$ cat config.mk
export PLATFORM = ihp-sg13g2
export DESIGN_NAME = scc_bus_interface
export DESIGN_NICKNAME = d
export VERILOG_FILES = /design/src/rtl/scc_bus_interface_pkg.sv /design/src/rtl/scc_bus_interface_sync.sv /design/src/rtl/scc_bus_interface.sv
export SDC_FILE = /design/constraint.sdc
export NUM_CORES = 1
export LEC_CHECK = 0
export BUFFER_PORTS_ARGS = -buffer_cell sg13g2_buf_2
export CAP_MARGIN = 20
export CORE_ASPECT_RATIO = 0.75
export CORE_MARGIN = 20
export CORE_UTILIZATION = 28
export DETAILED_ROUTE_END_ITERATION = 7
export SLEW_MARGIN = 5
export SYNTH_ARGS = -nofsm -noshare
export SYNTH_HDL_FRONTEND = slang
export SYNTH_SLANG_ARGS = --single-unit
export TNS_END_PERCENT = 100
$ cat constraint.sdc
create_clock -name clk -period 1 [get_ports clk]
set_clock_uncertainty 0.05 [all_clocks]
set_input_delay 0.1 -clock clk [delete_from_list [all_inputs] [get_ports clk]]
set_output_delay 0.1 -clock clk [all_outputs]
set_load 0.01 [all_outputs]
$ cat src/rtl/scc_bus_interface_pkg.sv
// Shared types and constants for the SCC slot bus front end.
package scc_bus_interface_pkg;

  localparam int unsigned A_W      = 15;
  localparam int unsigned D_W      = 8;
  localparam int unsigned RD_CNT_W = 3;
  localparam int unsigned WARM_W   = 3;

  typedef enum logic [1:0] {
    IDLE   = 2'd0,
    WR_ACT = 2'd1,
    RD_ACT = 2'd2
  } bus_state_e;

  // Address/data captured on a request edge
  typedef struct packed {
    logic [A_W-1:0] a;
    logic [D_W-1:0] d;
  } bus_req_t;

  // Saturating increment for the read-cycle counter
  function automatic logic [RD_CNT_W-1:0] cnt_sat_inc(input logic [RD_CNT_W-1:0] c);
    return (&c) ? c : c + RD_CNT_W'(1);
  endfunction

endpackage

$ cat src/rtl/scc_bus_interface_sync.sv
// Single-bit multi-flop synchronizer; presets to 1 so strobes read inactive.
module scc_bus_interface_sync #(
  parameter int unsigned STAGES = 2
) (
  input  logic clk,
  input  logic nreset,
  input  logic din,
  output logic dout
);

  logic [STAGES-1:0] sync_q;
  logic [STAGES-1:0] sync_d;

  // Shift the async input down the chain
  always_comb begin
    sync_d = {sync_q[STAGES-2:0], din};
  end

  // Chain register, preset to inactive (high)
  always_ff @(posedge clk or negedge nreset) begin
    if (!nreset) sync_q <= '1;
    else         sync_q <= sync_d;
  end

  assign dout = sync_q[STAGES-1];

endmodule

$ cat src/rtl/scc_bus_interface.sv
// MSX slot strobe front end for scc_core: synchronizes /SLTSL,/RD,/WR,
// issues one-cycle requests and drives read data back with a registered OE.
module scc_bus_interface
  import scc_bus_interface_pkg::*;
#(
  parameter int unsigned SYNC_STAGES = 2,
  parameter int unsigned RD_LATENCY  = 2
) (
  input  logic           clk,
  input  logic           nreset,
  input  logic           slot_nsltsl,
  input  logic           slot_nrd,
  input  logic           slot_nwr,
  input  logic [A_W-1:0] slot_a,
  input  logic [D_W-1:0] slot_d_in,
  output logic [D_W-1:0] slot_d_out,
  output logic           slot_d_oe,
  input  logic [D_W-1:0] q,
  input  logic           ext_mem_ncs,
  output logic           wrreq,
  output logic           rdreq,
  output logic           wr_active,
  output logic           rd_active,
  output logic [A_W-1:0] a,
  output logic [D_W-1:0] d
);

  logic s_sel, s_rd, s_wr;

  scc_bus_interface_sync #(.STAGES(SYNC_STAGES)) u_sync_sel (
    .clk(clk), .nreset(nreset), .din(slot_nsltsl), .dout(s_sel));
  scc_bus_interface_sync #(.STAGES(SYNC_STAGES)) u_sync_rd (
    .clk(clk), .nreset(nreset), .din(slot_nrd), .dout(s_rd));
  scc_bus_interface_sync #(.STAGES(SYNC_STAGES)) u_sync_wr (
    .clk(clk), .nreset(nreset), .din(slot_nwr), .dout(s_wr));

  bus_state_e          state_q, state_d;
  logic [RD_CNT_W-1:0] cnt_q, cnt_d;
  logic [WARM_W-1:0]   warm_q, warm_d;
  logic                prev_rd_q, prev_rd_d;
  logic                prev_wr_q, prev_wr_d;
  bus_req_t            req_q, req_d;
  logic                wrreq_q, wrreq_d;
  logic                rdreq_q, rdreq_d;
  logic                wr_active_q, wr_active_d;
  logic                rd_active_q, rd_active_d;
  logic [D_W-1:0]      dout_q, dout_d;
  logic                oe_q, oe_d;
  logic                edge_en, wr_fall, rd_fall;

  // Edge detection stays off until the preset synchronizer contents have
  // flushed, so a strobe held low across reset release is not a falling edge.
  always_comb begin
    edge_en = (warm_q == WARM_W'(SYNC_STAGES + 1));
    wr_fall = edge_en && prev_wr_q && !s_wr;
    rd_fall = edge_en && prev_rd_q && !s_rd;
  end

  // Next-state and registered-output logic
  always_comb begin
    state_d   = state_q;
    cnt_d     = '0;
    warm_d    = edge_en ? warm_q : warm_q + WARM_W'(1);
    prev_rd_d = s_rd;
    prev_wr_d = s_wr;
    req_d     = req_q;
    wrreq_d   = 1'b0;
    rdreq_d   = 1'b0;
    dout_d    = dout_q;

    case (state_q)
      IDLE: begin
        if (!s_sel && wr_fall && s_rd) begin
          state_d   = WR_ACT;
          wrreq_d   = 1'b1;
          req_d.a   = slot_a;
          req_d.d   = slot_d_in;
        end else if (!s_sel && rd_fall && s_wr) begin
          state_d   = RD_ACT;
          rdreq_d   = 1'b1;
          req_d.a   = slot_a;
        end
      end
      WR_ACT: begin
        if (s_wr || s_sel) state_d = IDLE;
      end
      RD_ACT: begin
        dout_d = q;
        if (s_rd || s_sel) state_d = IDLE;
        else               cnt_d   = cnt_sat_inc(cnt_q);
      end
      default: state_d = IDLE;
    endcase

    wr_active_d = (state_d == WR_ACT);
    rd_active_d = (state_d == RD_ACT);
    oe_d        = (state_d == RD_ACT) && (cnt_d >= RD_CNT_W'(RD_LATENCY)) && ext_mem_ncs;
  end

  // State and output registers
  always_ff @(posedge clk or negedge nreset) begin
    if (!nreset) begin
      state_q     <= IDLE;
      cnt_q       <= '0;
      warm_q      <= '0;
      prev_rd_q   <= 1'b1;
      prev_wr_q   <= 1'b1;
      req_q       <= '0;
      wrreq_q     <= 1'b0;
      rdreq_q     <= 1'b0;
      wr_active_q <= 1'b0;
      rd_active_q <= 1'b0;
      dout_q      <= '0;
      oe_q        <= 1'b0;
    end else begin
      state_q     <= state_d;
      cnt_q       <= cnt_d;
      warm_q      <= warm_d;
      prev_rd_q   <= prev_rd_d;
      prev_wr_q   <= prev_wr_d;
      req_q       <= req_d;
      wrreq_q     <= wrreq_d;
      rdreq_q     <= rdreq_d;
      wr_active_q <= wr_active_d;
      rd_active_q <= rd_active_d;
      dout_q      <= dout_d;
      oe_q        <= oe_d;
    end
  end

  assign wrreq      = wrreq_q;
  assign rdreq      = rdreq_q;
  assign wr_active  = wr_active_q;
  assign rd_active  = rd_active_q;
  assign a          = req_q.a;
  assign d          = req_q.d;
  assign slot_d_out = dout_q;
  assign slot_d_oe  = oe_q;

endmodule

==> impl_results.md <==
- Netlist Area Pre-Place: 0.003413 sq mm
- Period utilisation layout: 1.021
- Seq/Total Area, Yosys: 0.7177
- List of most frequent post-synthesis cells: dfrbpq_1 (50), mux2_1 (26), inv_1 (11)
- Initial antenna violation count: 0
- Total global routing overflow: 0
- Post-Syn Nets: 159
- Area after DPL: 0.004209 sq mm
- Cell area after layout: 0.004977 sq mm
- Inserted Clock Buffers: 9
- Slowest CP cell: dfrbpq_1
- CP Data Arrival Time: 1.08 ns
- Flops & latches, synth: 50
- Pins over their fanout limit: 0
- Average wire per standard cell: 25.67 um
- Yosys warns: 1
- VDD IR max: 8.635 mV
- First-pass GRT wire length: 9900 um
- Final setup fails: 22
- Final std cells w/o fill: 263
- Clk slew on worst S/H paths: 0.05 ns
- Final wirelength: 6750 um
- Nets: 296
- Drt first pass iters: 2
- Crit Path Class: register to register
- Hold_sp: slot_d_in[2]
- CTS sink cnt: 50
- Synth Flop Type: dfrbpq_1
- Clock root cell: buf_4
- Port buffer count: 72
- Max-slew headroom: 0.9105
- Share of cells above drive strength 1: 0.3764
- Ranking of synthesized cells by area: dfrbpq_1 (72%), mux2_1 (14%), mux2_2 (2.9%)
- Largest family of logic cells by synthesized area: multiplexers
- Top cell type's share of synthesized area: 0.7177
- Pwr/cell area: 949.2 mW/mm^2
- DRT iter0 DRCs: 21
- Post-Synthesis Cells: 122
- Worst Tran Pin Value: 0.2243 ns
- Syn_area_per_cell: 27.97 sq um
- Placed cells: 212
- Most common cell in the netlist: dfrbpq_1
- Well Taps: 0
- Total number of vias: 1284
- Cell family with most CP delay: simple AND/OR/NAND/NOR gates
- Filler Cells Inserted: 678
- Worst skew pair latency: 0.23 ns
- Sequential cell fraction of total power: 0.679
- Post-synthesis compound-gate area fraction: 0.01861
- CTS tree: done
- Simple-gate share of the synthesized area: 0.05423
- CP Buf/Inv Count: 2
- DRC errors left: 0
- Synth area leader: dfrbpq_1
- RD Place Congestion: 0.5434
- Max cap viols: 0
- Sw Ratio: 0.1705
- Outcome: complete, but fails checks
- Inserted Diodes: 0
- Die span in y: 135.6 um
- HP Class: primary input to register
- Final Slew Violations: 0
- Initial Util: 0.2958
- GRT Resource Usage Total: 0.04077
- Internal power: 3.918 mW
- RSZ-0062 raised after global routing: yes
- DRT antenna net count: 0
- Site Rows: 24
- Vias per Instance: 4.882
- Vias in the first global route: 1501
- Post-synthesis mux area share: 0.1675
- Number of I/O pins: 73
- Clock power frac: 0.164
- Worst slack, placed: -0.02247 ns
- Hold Fails Final Rpt: 0
- Comb pwr share: 0.157
- Core area: 0.01154 sq mm
- Die W: 167.5 um
- CP required: 1.06 ns
- F_max: 0.9790 GHz
- Post-route setup slack: -0.02146 ns
- CP max stage delay: 0.18 ns
- XOR/XNOR Fraction of Synth Area: 0
- H-tree depth: 3
- Startpoint types: register
- CP Cell Sequence: nand2b_2 > nor4_2 > o21ai_1 > buf_4 > buf_16 > mux2_1
- CP Capture Type: register
- Worst Setup SP: warm_q[2]
- Failing checks: negative setup slack
- Crit-path max FO: 8
- Area grow syn2layout: 45.83%
- Leak Pwr: 449.9 nW
- Die area: 0.02271 sq mm
- Clock buffer depth: 2
- Final Critical Period: 1.021 ns
- DPL Wire Length: 4977 um
- NetSw: 0.8056 mW
- Reg2Reg Launch Point: warm_q[2]
- Largest net degree at the start of global routing: 9
- Distinct cells, synth: 17
- Layout Utilization: 0.4313
-- final timing paths --
path	end	slack, ns	cells after the start
min in group asynchronous	a[5]	0.06	1
hold / removal	d[2]	0.02	2
setup / recovery	a[13]	-0.02	6
hold reg to reg	u_sync_sel.sync_q[1]	0.14	0
setup reg to reg	a[13]	-0.02	6
max in group asynchronous	d[6]	0.55	2
-- registers in the layout (all words and copies together), names as in the netlist --
signal / count
slot_d_oe: 1
warm_q: 3
prev_wr_q: 1
rd_active: 1
rdreq: 1
u_sync_wr.sync_q: 2
u_sync_rd.sync_q: 2
cnt_q: 3
d: 8
prev_rd_q: 1
u_sync_sel.sync_q: 2
slot_d_out: 8
state_q: 1
a: 15
wrreq: 1
-- power groups by stage --
stage | registers, mW | clock network, mW | logic [mW]
after detailed placement | 3.24 | 0 | 0.666
after floorplan | 3.30 | 0 | 0.216
after global routing | 3.24 | 0.881 | 0.799
final | 3.21 | 0.776 | 0.740
after CTS | 3.21 | 0.821 | 0.724
after global placement | 3.24 | 0 | 0.656
-- per-layer routing --
layer / wire (um) / global-route usage
Metal5: 0 / 0
Metal2: 3387 / 0.08771
Metal4: 2 / 0
Metal3: 3359 / 0.07647
-- area by class of cell --
| class | instances | area, sq um | share of cell area |
|---|---|---|---|
| clock buffers | 9 | 130.6 | 0.02625 |
| repair buffers | 130 | 1481 | 0.2975 |
| clock inverters | 6 | 32.66 | 0.006562 |
| flip-flops and latches | 50 | 2449 | 0.4922 |
| multi-input cells | 57 | 823.7 | 0.1655 |
| inverters | 11 | 59.88 | 0.01203 |
-- cells by family (layout without fill, tap and decap cells) --
group,count (synthesis),after routing
buffers and inverters,15,156
flip-flops,50,50
AO/OA/AOI/OAI,7,7
AND/OR/NAND/NOR,19,19
multiplexers,31,31
-- per-stage QoR --
stage          setup TNS, ns  hold WS, ns  power, mW
2_1_floorplan              0       0.1008      3.512
5_1_grt               -1.753     0.001172      4.917
3_5_place_dp         -0.3748       0.1342      3.905
3_3_place_gp      -0.0001154       0.1345      3.896
6_report             -0.2606      0.01858      4.724
4_1_cts              -0.4944    0.0003400      4.757
-- cells in the final DEF (no fill, tap or decap) --
cell | Yosys | layout
nand2_1 | 6 | 5
dlygate4sd3_1 | 0 | 33
buf_4 | 2 | 11
nor4_2 | 1 | 1
inv_1 | 11 | 17
mux2_1 | 26 | 26
nor2_1 | 2 | 2
nand3b_1 | 1 | 1
nand2_2 | 0 | 1
buf_1 | 0 | 16
dfrbpq_1 | 50 | 50
buf_8 | 0 | 3
nand2b_2 | 2 | 2
buf_16 | 1 | 1
buf_2 | 1 | 75
a21oi_1 | 3 | 3
nand3_1 | 2 | 2
nor2b_1 | 1 | 1
nor3_1 | 4 | 4
o21ai_1 | 4 | 4
mux2_2 | 5 | 5
-- timing repair --
action | in CTS | in global routing
hold buffers | 23 | 10
pin swaps | 1 | 0
setup buffers | 3 | 0
resized for setup | 1 | 3
endpoints found under the setup margin | 21 | 24
hold endpoints to repair | 23 | 10
No activity file was read; power rests on OpenSTA's default activity.
